<file path="config.mk">
export PLATFORM = asap7
export DESIGN_NAME = keypad_ctrl
export DESIGN_NICKNAME = d
export VERILOG_FILES = /design/src/rtl/keypad_pkg.sv /design/src/rtl/keypad_ctrl_fifo.sv /design/src/rtl/keypad_ctrl.sv
export SDC_FILE = /design/constraint.sdc
export NUM_CORES = 1
export LEC_CHECK = 0
export ABC_AREA = 1
export BUFFER_PORTS_ARGS = -buffer_cell BUFx2_ASAP7_75t_R
export CAP_MARGIN = 20
export CORE_MARGIN = 1
export CORE_UTILIZATION = 41
export CORNER = BC
export CTS_CLUSTER_SIZE = 40
export DETAILED_ROUTE_END_ITERATION = 8
export GPL_TIMING_DRIVEN = 0
export PLACE_DENSITY = 0.67
export SLEW_MARGIN = 40
export SYNTH_ARGS = -nofsm -noshare
export SYNTH_HDL_FRONTEND = slang
export SYNTH_SLANG_ARGS = --single-unit
</file>
<file path="constraint.sdc">
# times in ps, capacitances in fF
create_clock -name clk -period 820 [get_ports clk]
set_input_delay 205 -clock clk [delete_from_list [all_inputs] [get_ports clk]]
set_output_delay 205 -clock clk [all_outputs]
set_load 1 [all_outputs]
</file>
<file path="src/rtl/keypad_pkg.sv">
`default_nettype none
// ----------------------------------------------------------------
// keypad_pkg : scanner states, key codes and row/column code map
// Rev 1.0
// ----------------------------------------------------------------
package keypad_pkg;

  typedef enum logic [1:0] {
    ST_SCAN      = 2'd0,
    ST_DEB_PRESS = 2'd1,
    ST_HELD      = 2'd2,
    ST_DEB_REL   = 2'd3
  } state_e;

  localparam logic [3:0] KEY_NONE = 4'd13;
  localparam logic [3:0] KEY_STAR = 4'd10;
  localparam logic [3:0] KEY_ZERO = 4'd11;
  localparam logic [3:0] KEY_HASH = 4'd12;

  // Three keys per row, numbered from 1; C beats A beats E when several are high.
  function automatic logic [3:0] key_code(input logic [1:0] row_idx,
                                          input logic       col_c,
                                          input logic       col_a,
                                          input logic       col_e);
    logic [3:0] base;
    base = {2'b00, row_idx} * 4'd3;
    if (col_c)      key_code = base + 4'd1;
    else if (col_a) key_code = base + 4'd2;
    else if (col_e) key_code = base + 4'd3;
    else            key_code = KEY_NONE;
  endfunction

endpackage
`default_nettype wire

</file>
<file path="src/rtl/keypad_ctrl_fifo.sv">
`default_nettype none
// ----------------------------------------------------------------
// key_fifo : small 4-bit code buffer, push and pop may share a cycle
// Rev 1.0
// ----------------------------------------------------------------
module key_fifo #(
  parameter int DEPTH = 4
) (
  input  logic       clk,
  input  logic       rst,
  input  logic       push,
  input  logic [3:0] push_data,
  input  logic       pop,
  output logic [3:0] head_data,
  output logic       full,
  output logic       empty
);

  localparam int AW = $clog2(DEPTH);
  localparam int CW = AW + 1;
  localparam logic [CW-1:0] FULL_CNT = CW'(DEPTH);

  logic [3:0]    mem_q [DEPTH];
  logic [AW-1:0] wr_ptr_q, wr_ptr_d;
  logic [AW-1:0] rd_ptr_q, rd_ptr_d;
  logic [CW-1:0] count_q, count_d;
  logic          do_push, do_pop;

  assign full      = (count_q == FULL_CNT);
  assign empty     = (count_q == '0);
  assign head_data = mem_q[rd_ptr_q];

  // A pop frees the slot in the same cycle, so a full buffer still accepts push+pop.
  always_comb begin
    do_pop   = pop && !empty;
    do_push  = push && (!full || do_pop);
    wr_ptr_d = do_push ? wr_ptr_q + AW'(1) : wr_ptr_q;
    rd_ptr_d = do_pop  ? rd_ptr_q + AW'(1) : rd_ptr_q;
    count_d  = count_q + CW'(do_push) - CW'(do_pop);
  end

  always_ff @(posedge clk) begin
    if (rst) begin
      wr_ptr_q <= '0;
      rd_ptr_q <= '0;
      count_q  <= '0;
    end else begin
      wr_ptr_q <= wr_ptr_d;
      rd_ptr_q <= rd_ptr_d;
      count_q  <= count_d;
    end
  end

  always_ff @(posedge clk) begin
    if (do_push) mem_q[wr_ptr_q] <= push_data;
  end

endmodule
`default_nettype wire

</file>
<file path="src/rtl/keypad_ctrl.sv">
`default_nettype none
// ----------------------------------------------------------------
// keypad_ctrl : 4x3 keypad row scanner with debounce and code FIFO
// Rev 1.0
// ----------------------------------------------------------------
module keypad_ctrl
  import keypad_pkg::*;
#(
  parameter logic [15:0] SCAN_DIV   = 16'd50000,
  parameter int          DEB_TICKS  = 4,
  parameter int          FIFO_DEPTH = 4
) (
  input  logic       clk,
  input  logic       rst,
  input  logic       C,
  input  logic       A,
  input  logic       E,
  output logic       B,
  output logic       G,
  output logic       F,
  output logic       D,
  output logic       key_valid,
  output logic [3:0] key_data,
  input  logic       key_rd,
  output logic       key_int,
  output logic       overflow,
  input  logic       ovf_clr
);

  localparam int               CNT_W      = $clog2(DEB_TICKS + 1);
  localparam logic [CNT_W-1:0] DEB_LAST   = CNT_W'(DEB_TICKS);
  localparam logic [15:0]      PRESC_LAST = SCAN_DIV - 16'd1;

  state_e           state_q, state_d;
  logic [15:0]      presc_q, presc_d;
  logic [3:0]       rows_q, rows_d;
  logic [3:0]       code_q, code_d;
  logic [CNT_W-1:0] cnt_q, cnt_d;
  logic             key_int_q, key_int_d;
  logic             overflow_q, overflow_d;

  logic             tick, cols_any, same_code, cnt_done;
  logic             push_req, push_ok, push_drop;
  logic             fifo_full, fifo_empty;
  logic [1:0]       row_idx;
  logic [3:0]       cur_code, fifo_head, rows_next;
  logic [CNT_W-1:0] cnt_inc;

  assign tick      = (presc_q == PRESC_LAST);
  assign presc_d   = tick ? '0 : presc_q + 16'd1;
  assign cur_code  = key_code(row_idx, C, A, E);
  assign cols_any  = C | A | E;
  assign same_code = (cur_code == code_q);
  assign cnt_inc   = cnt_q + CNT_W'(1);
  assign cnt_done  = (cnt_inc == DEB_LAST);
  assign rows_next = {rows_q[2:0], rows_q[3]};

  always_comb begin
    case (rows_q)
      4'b0010: row_idx = 2'd1;
      4'b0100: row_idx = 2'd2;
      4'b1000: row_idx = 2'd3;
      default: row_idx = 2'd0;
    endcase
  end

  always_ff @(posedge clk) begin
    if (rst) begin
      state_q    <= ST_SCAN;
      presc_q    <= '0;
      rows_q     <= 4'b0001;
      code_q     <= KEY_NONE;
      cnt_q      <= '0;
      key_int_q  <= 1'b0;
      overflow_q <= 1'b0;
    end else begin
      state_q    <= state_d;
      presc_q    <= presc_d;
      rows_q     <= rows_d;
      code_q     <= code_d;
      cnt_q      <= cnt_d;
      key_int_q  <= key_int_d;
      overflow_q <= overflow_d;
    end
  end

  // The row only moves on when the scanner is back in SCAN with nothing pending.
  always_comb begin
    state_d = state_q;
    rows_d  = rows_q;
    code_d  = code_q;
    cnt_d   = cnt_q;
    if (tick) begin
      case (state_q)
        ST_SCAN: begin
          if (cols_any) begin
            code_d  = cur_code;
            cnt_d   = '0;
            state_d = ST_DEB_PRESS;
          end else begin
            rows_d = rows_next;
          end
        end
        ST_DEB_PRESS: begin
          if (same_code) begin
            cnt_d = cnt_inc;
            if (cnt_done) state_d = ST_HELD;
          end else begin
            state_d = ST_SCAN;
            rows_d  = rows_next;
          end
        end
        ST_HELD: begin
          if (!cols_any) begin
            cnt_d   = '0;
            state_d = ST_DEB_REL;
          end
        end
        ST_DEB_REL: begin
          if (!cols_any) begin
            cnt_d = cnt_inc;
            if (cnt_done) begin
              state_d = ST_SCAN;
              rows_d  = rows_next;
            end
          end else begin
            state_d = ST_HELD;
          end
        end
        default: state_d = ST_SCAN;
      endcase
    end
  end

  // A full buffer only takes the code when the CPU pops in the same cycle.
  always_comb begin
    push_req   = (state_q == ST_DEB_PRESS) && tick && same_code && cnt_done;
    push_ok    = push_req && (!fifo_full || key_rd);
    push_drop  = push_req && fifo_full && !key_rd;
    key_int_d  = push_ok;
    overflow_d = push_drop ? 1'b1 : (ovf_clr ? 1'b0 : overflow_q);
  end

  key_fifo #(
    .DEPTH(FIFO_DEPTH)
  ) u_fifo (
    .clk      (clk),
    .rst      (rst),
    .push     (push_req),
    .push_data(code_q),
    .pop      (key_rd),
    .head_data(fifo_head),
    .full     (fifo_full),
    .empty    (fifo_empty)
  );

  assign {D, F, G, B} = rows_q;
  assign key_valid    = !fifo_empty;
  assign key_data     = fifo_empty ? KEY_NONE : fifo_head;
  assign key_int      = key_int_q;
  assign overflow     = overflow_q;

endmodule
`default_nettype wire

</file>
==> results.md, run 1 <==
- # setup viols final: 0
- Critical path, cell by cell: BUFx2 > NOR2x2 > AND2x2 > INVx2 > NAND3x1 > XOR2x2 > INVx2 > NOR2x2 > NAND3x2 > OR4x1 > NOR2x1 > FAx1 > NAND2x1 > AND2x2 > OA21x2
- Reg2reg setup slack: about 520 ps
- FF-to-FF path depth: 14
- Initial core utilization: 0.4216
- Final Critical Period: ~420 ps
- Core ar.: around 120 um2
- Clk buf depth: 2
- Dpl hpwl: 644.6 um
- Max-cap viol count: 0
- M2 Use GR: 0.1290
- Largest net degree at the start of global routing: 20
- Final #Nets: around 460
- Port buffer count: 17
- Root Buffer: BUFx4
- Synth cell types: 31
- Ports placed on the boundary: 18
- Routability congestion estimate: between 0.5 and 0.6
- Vias in the first global route: 3154
- Wire length of the first global-routing pass: 1375 um
- Area contributors post-synth: DFFHQNx1, NAND2x1, AO21x1, NAND3x1, OAI21x1
- Post-Synthesis Mean Instance Area: roughly 0.12 um2
- Cell count after synthesis: 427
- Mapped Area: about 52 um2
- Clock Skew: a little over 4 ps
- Final period util: 0.5152
- Crit start category: input pin
- Htree depth: 2
- Initial drt markers: 43
- Share of cells above drive strength 1: 0.2367
- Die H: about 13 um
- Die area: 177.1 um2
- GRT M3 Usage: 0.1224
- Via density: about 6
- GRT Overall Usage: 0.05857
- Worst slew pin tran: about 63 ps
- Final core utilization: 0.4631
- Clock transition at path regs: about 25 ps
- Worst path setup slack after routing: between 300 and 400 ps
- Area of the multi-input gates: 30.76 um2
- Status: completed
- Gr busiest metal: M2
- Drt pass-1 iters: 2
- Final wirelength: 792 um
- WP data required: roughly 860 ps
- CTS Sinks: between 50 and 60
- Static Leak: roughly 40 nW
- RSZ-0062 raised after global routing: no
- Diode count: 0
- Setup CP Type: in -> reg
- Setup TNS: 0 ps
- Post-Place Setup Slack: around 340 ps
- Flops & latches, synth: 56
- Post-cts sizing count: 0
- GR Overflow Total: 0
- Worst Hold Class: reg -> reg
- Ys async rst share: 0
- Count leader, synth: INVx1
- Post-synth top flop: DFFHQNx1
- Yosys top cell by area: DFFHQNx1
- FILL cells: approximately 640
- Yosys warnings: 1
- Relative slew slack: 0.8029
- Hold Path End: u_fifo.mem_q[0][3]
- WP data arrival: 461 ps
- Final slew viol count: 0
- CP max stage delay: around 33 ps
- Post-CTS Setup Bufs: 0
- Max Fanout on Critical Path: 5
- Syn Nets: 435
- Worst reg2reg startpoint: rows_q[0]
- Reg-to-reg endpoint: u_fifo.count_q[2]
- Crit path from: C
- TritonCTS clock tree: built
- Vias post-DR: between 3000 and 4000
- M4 global-route usage: 0.01812
- Register area: 16.33 um2
- Skew-Pair Late Insertion Delay: roughly 47 ps
- WHS Path Cells: 3
- Power per Cell Area: 4448 nW/um2
- Chip width: 13.31 um
- Worst Min Path Start: u_fifo.mem_q[0][3]
- Row cnt: 41
- Drc violations: 0
- ANT nets after route: 0
- Seq/Total Area, Yosys: 0.3115
- Hold Vio Cnt, Final: 0
- Maximum vdd drop: 0.003165 V
- Post-synth top cells: INVx1, DFFHQNx1, NAND2x1
- Fmax: 2367 MHz
- Wire length per cell: 1.483 um
- Layout area overhead: 9.847%
- Top cell type's share of synthesized area: 0.3115
- Slowest-stage cell, CP: OR4x1
- Type of destination of the critical path: register
- CTS Hold Bufs: 0
- CTS Buf Count: 5
- Design Power: about 0.26 mW
==> metal layers <==
metal / routed length [um] / vias to the layer above
M1: - / 1401
M2: 330 / 1720
M3: 407 / 97
M4: 39 / 16
M5: 15 / 0
M6: 0 / 0
M7: 0 / -
==> worst max-delay path: cells and delay by family <==
kind	cells	cell delay [ps]
and+or+nand+nor	9	150
buffers and inverters	3	38
xor gates and xnor gates	1	30
adders and majority gates	1	20
AOI/OAI and AO/OA	1	15
==> registers in the layout, indices dropped and copies added (netlist names), named ones only <==
name and flops:
presc_q 16, key_int 1, rows_q 4, u_fifo.wr_ptr_q 2, state_q 2, u_fifo.mem_q 16, u_fifo.count_q 3, cnt_q 3
u_fifo.rd_ptr_q 2, overflow 1, code_q 4
==> cells in the final DEF, fill, tap and decap left out, drive strengths merged <==
| cell | Yosys | routed |
|---|---|---|
| OA21 | 9 | 9 |
| NOR2 | 43 | 43 |
| AOI21 | 16 | 16 |
| OR4 | 4 | 4 |
| AND2 | 19 | 19 |
| AOI22 | 1 | 1 |
| XOR2 | 7 | 7 |
| NAND3 | 23 | 23 |
| DFFHQN | 56 | 56 |
| FA | 1 | 1 |
| AND3 | 22 | 22 |
| OR2 | 2 | 2 |
| OAI21 | 28 | 28 |
| INV | 78 | 79 |
| AND4 | 6 | 6 |
| AND5 | 1 | 1 |
| NOR3 | 2 | 2 |
| NAND2 | 62 | 62 |
| BUF | 8 | 32 |
| AO21 | 39 | 39 |
==> how the worst max path moves through the flow <==
stage	end	slack, ps	cells past startpoint
after floorplan	u_fifo.count_q[2]	384	14
after global placement	u_fifo.count_q[2]	344	15
after CTS	u_fifo.count_q[2]	397	15
after global routing	u_fifo.count_q[2]	388	15
after detailed placement	u_fifo.count_q[2]	343	15
final	u_fifo.count_q[2]	398	15
==> cell type report <==
type	instances	area share
clock buffers	7	0.02406
multi-input cells	285	0.5343
clock inverters	1	0.002532
flip-flops and latches	56	0.2836
well taps	82	0.04153
repair buffers	17	0.02152
plain buffers	8	0.02482
inverters	78	0.06761
==> metrics by stage <==
step | area, um2 | std cells | hold slack [ps]
after floorplan | 52.42 | 427 | 41.43
after global placement | 56.05 | 526 | 42.54
after detailed placement | 56.05 | 526 | 42.90
after CTS | 57.58 | 534 | 43.86
after global routing | 57.58 | 534 | 45.34
final | 57.58 | 534 | 43.49
==> kinds of logic (layout without fill, tap and decap cells) <==
family                   count (synthesis)  in the layout  share of synthesized area
AND/OR/NAND/NOR                        184            184                     0.3783
AO/OA/AOI/OAI                           93             93                     0.1833
buffers and inverters                   86            111                     0.1015
flip-flops                              56             56                     0.3115
XOR/XNOR                                 7              7                    0.02142
adder cells (fa/ha/maj)                  1              1                   0.003894
==> power breakdown <==
part | internal [mW] | switching, mW
Clock | 0.0487 | 0.0379
Combinational | 0.0277 | 0.0276
Sequential | 0.109 | 0.00476
Total | 0.186 | 0.0702
Power figures use the tool's default switching activity.
==> inputs of run 2 (changes only) <==
- PLACE_DENSITY: 0.67 -> 0.69
- clock period: 820 -> 383 ps (I/O delays scaled with it)
==> run 2 against run 1 <==
Net effect:
- power is 100% higher
- sequential power is 110% higher
- combinational power is 110% higher
- first-iteration DRC count is 21% higher
- non-clock buffer count stayed put
- via count is 1.8% higher
- cell count stayed put
- global-route usage is 0.14 points higher
- sequential share of layout area is 0.072 points higher
- clock power is 78% higher
- register-to-register slack worse by 440 ps
==> results.md, run 2 (synthesized netlist as in run 1, its figures left out) <==
- Largest regs: presc_q: 16 flops, u_fifo.mem_q: 16 flops
- Via density: between 6 and 7
- Dpl hpwl: between 600 and 700 um
- Most frequent cells in the layout: INVx1, DFFHQNx1, NAND2x1
- Relative slew slack: 0.8036
- Final period util: 0.8165
- CTS Sinks: 56
- Largest net degree at the start of global routing: 20
- Post-DP Area: 56.05 um2
- Worst Hold Class: reg -> reg
- Port buffer count: 17
- FILL cells: 653
- Vias post-DR: between 3000 and 4000
- GRT Overall Usage: 0.05998
- Setup CP Type: in -> reg
- Ports placed on the boundary: 18
- CTS Buf Count: 5
- Worst Min Path Start: u_fifo.mem_q[0][3]
- Drt pass-1 iters: 3
- Clk buf depth: 2
- Max-cap viol count: 0
- Initial core utilization: 0.4216
- Final core utilization: 0.4619
- Setup TNS: 0 ps
- WL M2: about 340 um
- Die area: 177.1 um2
- WP data arrival: roughly 350 ps
- WP data required: between 400 and 500 ps
- Worst path setup slack after routing: ~70 ps
- Final Critical Period: roughly 310 ps
- Worst reg2reg startpoint: rows_q[0]
- # setup viols final: 0
- TritonCTS clock tree: built
- GR Overflow Total: 0
- Final #Nets: between 400 and 500
- Clock transition at path regs: approximately 26 ps
- Chip width: ~13 um
- DR WL M3: approximately 420 um
- Post-CTS Setup Bufs: 0
- Diode count: 0
- Finished Cell Area: 57.43 um2
- Root Buffer: BUFx4
- Share of cells above drive strength 1: 0.2367
- Htree depth: 2
- Wire length per cell: 1.513 um
- Most common cell after layout, fill and taps aside: INVx1
- Hold Vio Cnt, Final: 0
- Register area: around 16 um2
- Max Fanout on Critical Path: 5
- Row cnt: 41
- CTS Hold Bufs: 0
- Area of the multi-input gates: a little over 30 um2
- Final slew viol count: 0
- M4 wire length: ~38 um
- Type of destination of the critical path: register
- Design Power: about 0.52 mW
- Final wirelength: around 800 um
- Static Leak: between 30 and 40 nW
- Skew-Pair Late Insertion Delay: 48 ps
- Initial drt markers: between 50 and 60
- Clock Skew: 4.688 ps
- Power per Cell Area: ~9000 nW/um2
- Final Non-Filler Cells: 534
- Drc violations: 0
- Reg-to-reg endpoint: u_fifo.count_q[2]
- Slowest-stage cell, CP: OR4x1
- Fmax: ~3200 MHz
- Critical path, cell by cell: BUFx2 > NOR2x2 > AND2x2 > INVx2 > NAND3x1 > XOR2x2 > INVx2 > NOR2x2 > NAND3x2 > OR4x1 > NOR2x1 > FAx1 > NAND2x1 > AND2x2 > OA21x2
- CP max stage delay: between 30 and 40 ps
- Reg2reg setup slack: ~83 ps
- Crit path from: C
- Post-cts sizing count: 0
- ANT nets after route: 0
- Final hold slack: 43.55 ps
- WHS Path Cells: 3
- Status: completed
- Routability congestion estimate: ~0.53
- RSZ-0062 raised after global routing: no
- DP Cell Count: 526
- Post-Place Setup Slack: roughly 15 ps
- Wire length of the first global-routing pass: between 1000 and 1500 um
- Maximum vdd drop: 0.005235 V
- Die H: approximately 13 um
- Core ar.: 124.3 um2
- Worst slew pin tran: 62.84 ps
- Layout area overhead: 9.569%
- Vias in the first global route: 3225
- FF-to-FF path depth: 14
- Crit start category: input pin
- Hold Path End: u_fifo.mem_q[0][3]
run 2: worst max path at each step:
stage,endpoint,cells past startpoint
floorplan,u_fifo.count_q[2],14
global placement,u_fifo.count_q[2],15
detailed placement,u_fifo.count_q[2],15
CTS,u_fifo.count_q[2],15
global route,u_fifo.count_q[2],15
finish,u_fifo.count_q[2],15
run 2: area by class of cell:
cell class,instances,share of cell area
Buffer,8,0.02488
Clock buffer,6,0.01650
Clock inverter,2,0.007616
Tap cell,82,0.04163
Timing Repair Buffer,17,0.02158
Inverter,78,0.06778
Sequential cell,56,0.2843
Multi-Input combinational cell,285,0.5357
run 2: critical path, delay by kind of cell:
family                     cells  cell delay [ps]
adders and majority gates      1               19
AOI/OAI and AO/OA              1               15
and+or+nand+nor                9              150
buffers and inverters          3               38
xor gates and xnor gates       1               30
run 2: metal layers:
metal | global-route usage | vias to the layer above | share of wire
M7 | 0 | - | 0
M6 | 0 | 0 | 0
M5 | 0.01415 | 0 | 0.019
M4 | 0.01902 | 18 | 0.047
M3 | 0.1284 | 77 | 0.51
M2 | 0.1293 | 1794 | 0.42
M1 | - | 1402 | -
run 2: power by group:
| part | switching (mW) | total [mW] | internal [mW] |
|---|---|---|---|
| sequential | 0.0102 | 0.244 | 0.234 |
| clock | 0.0820 | 0.154 | 0.0716 |
| combinational | 0.0590 | 0.118 | 0.0593 |
| total | 0.151 | 0.516 | 0.365 |
==> inputs of run 3 (changes only) <==
- PLACE_DENSITY: 0.69 -> 0.67
- clock period: 383 -> 305 ps (I/O delays scaled with it)
==> run 3 against run 2 <==
Net effect:
- clock power rose by 48%
- worst hold slack worse by 0.49 ps
- critical path depth increased by 1
- sequential power up 26%
- via count fell by 0.40%
- final area is 0.63% higher
==> results.md, run 3 (synthesized netlist as in run 1, its figures left out) <==
- Status: completed
- Worst slew pin tran: approximately 64 ps
- M4 wire length: between 20 and 30 um
- Die area: 177.1 um2
- Wire length per cell: 1.539 um
- WHS Path Cells: 3
- Ports placed on the boundary: 18
- Row cnt: ~40
- Largest net degree at the start of global routing: 19
- Maximum vdd drop: about 0.0049 V
- CTS Sinks: 56
- WP data required: 343 ps
- Chip width: between 10 and 15 um
- Critical path, cell by cell: BUFx12f > INVx8 > NAND2x2 > NOR2x2 > NAND2x1 > NAND3x1 > XOR2x2 > INVx2 > NOR2x2 > NAND3x2 > OR4x1 > NOR2x1 > FAx1 > NAND2x1 > AND2x2 > OA21x2
- FF-to-FF path depth: 16
- TritonCTS clock tree: built
- FILL cells: 646
- Hold Vio Cnt, Final: 0
- Port buffer count: 17
- Die H: 13.31 um
- Setup CP Type: reg -> reg
- Initial core utilization: 0.4216
- Most common cell after layout, fill and taps aside: INVx1
- GR Overflow Total: 0
- Worst reg2reg startpoint: rows_q[2]
- Core ar.: ~120 um2
- Setup TNS: 0 ps
- Dpl hpwl: ~670 um
- Gr busiest metal: M2
- Critical Path Sink: u_fifo.count_q[2]
- Diode count: 0
- Vias post-DR: 3278
- Wire length of the first global-routing pass: 1418 um
- Critical path depth in cells: 16
- GRT M3 Usage: 0.1260
- M4 global-route usage: 0.01454
- Root Buffer: BUFx4
- WL M2: 351 um
- Clk buf depth: 2
- WP data arrival: about 330 ps
- Fmax: 3389 MHz
- Reg2reg setup slack: around 10 ps
- # setup viols final: 0
- Power per Cell Area: between 10000 and 15000 nW/um2
- Final slew viol count: 0
- Final Critical Period: roughly 300 ps
- CP max stage delay: around 46 ps
- Static Leak: around 39 nW
- Type of destination of the critical path: register
- Worst Hold Class: reg -> reg
- Max-cap viol count: 0
- Routability congestion estimate: 0.5142
- Final #Nets: between 400 and 500
- Crit path max-delay family: simple AND/OR/NAND/NOR gates
- Htree depth: 2
- Largest regs: presc_q: 16 flops, u_fifo.mem_q: 16 flops
- Initial drt markers: around 90
- Crit start category: register
- Clock Skew: roughly 4.0 ps
- ANT nets after route: 0
- Layout area overhead: 10.26%
- M2 Use GR: 0.1354
- Final wirelength: between 800 and 900 um
- Via density: around 6.1
- Final period util: 0.9674
- Crit path from: rows_q[2]
- DR WL M3: ~430 um
- Reg-to-reg endpoint: u_fifo.count_q[2]
- Slowest-stage cell, CP: DFFHQNx1
- Relative slew slack: 0.7999
- Most frequent cells in the layout: INVx1, DFFHQNx1, NAND2x1
- Design Power: roughly 0.68 mW
- GRT Overall Usage: 0.05925
- Drc violations: 0
- Clock transition at path regs: ~26 ps
- Vias in the first global route: 3271
- Max Fanout on Critical Path: 6
- Drt pass-1 iters: 3
- Skew-Pair Late Insertion Delay: 46 ps
- WP buf/inv: 3
- CTS Buf Count: 5
- Share of cells above drive strength 1: 0.2423
-- run 3: changes by cell type in the layout (fill, tap and decap cells not counted), sizes merged --
cell / previous run / this run
BUF: 31 / 34
CKINVDC: 1 / 0
-- run 3: repair_timing --
| item | in CTS | in global routing |
|---|---|---|
| hold endpoints to repair | 0 | 0 |
| hold buffers | 0 | 0 |
| resized for setup | 0 | 1 |
| setup buffers | 0 | 2 |
| setup endpoints to repair | 0 | 1 |
-- run 3: power by group --
part / switching, mW / internal (mW)
registers: 0.0125 / 0.294
logic: 0.0742 / 0.0748
clock network: 0.0987 / 0.130
total: 0.185 / 0.499
-- run 3: worst min path at each step --
| stage | end | slack (ps) | startpoint |
|---|---|---|---|
| after floorplan | u_fifo.mem_q[0][0] | 41 | u_fifo.mem_q[0][0] |
| after global placement | u_fifo.mem_q[0][2] | 42 | u_fifo.mem_q[0][2] |
| after detailed placement | u_fifo.mem_q[0][2] | 42 | u_fifo.mem_q[0][2] |
| after CTS | u_fifo.mem_q[0][2] | 43 | u_fifo.mem_q[0][2] |
| after global routing | u_fifo.mem_q[0][2] | 45 | u_fifo.mem_q[0][2] |
| final | u_fifo.mem_q[0][2] | 43 | u_fifo.mem_q[0][2] |
-- run 3: per-layer routing --
metal	vias up	part of all wire
M2	1787	0.43
M5	0	0.017
M1	1405	-
M4	17	0.034
M6	0	0
M7	-	0
M3	69	0.52
-- run 3: cell type report --
class,instances,area (um2),share of cell area
clock buffer,7,1.385,0.02397
inverter,78,3.907,0.06761
clock inverter,1,0.1021,0.001766
timing repair buffer,19,1.414,0.02447
multi-input combinational,285,30.82,0.5333
buffer,8,1.429,0.02472
sequential,56,16.34,0.2828
tap,82,2.391,0.04137
-- run 3: per-stage QoR --
step | hold slack [ps] | util | setup slack (ps) | instances | instance area [um2]
detailed placement | 42.33 | 0.4513 | -36.24 | 526 | 56.12
global placement | 42.34 | 0.4513 | -34.33 | 526 | 56.12
finish | 43.06 | 0.4648 | 9.937 | 536 | 57.80
CTS | 43.34 | 0.4633 | 4.682 | 534 | 57.61
global route | 44.75 | 0.4648 | -0.4867 | 536 | 57.80
floorplan | 41.43 | - | 3.432 | 427 | 52.49
-- run 3: tightest hold or removal path, cell delays in order, from the launching register on --
cell,delay [ps]
DFFHQNx1,37
INVx1,8
OAI21x1,6
NAND2x1,6
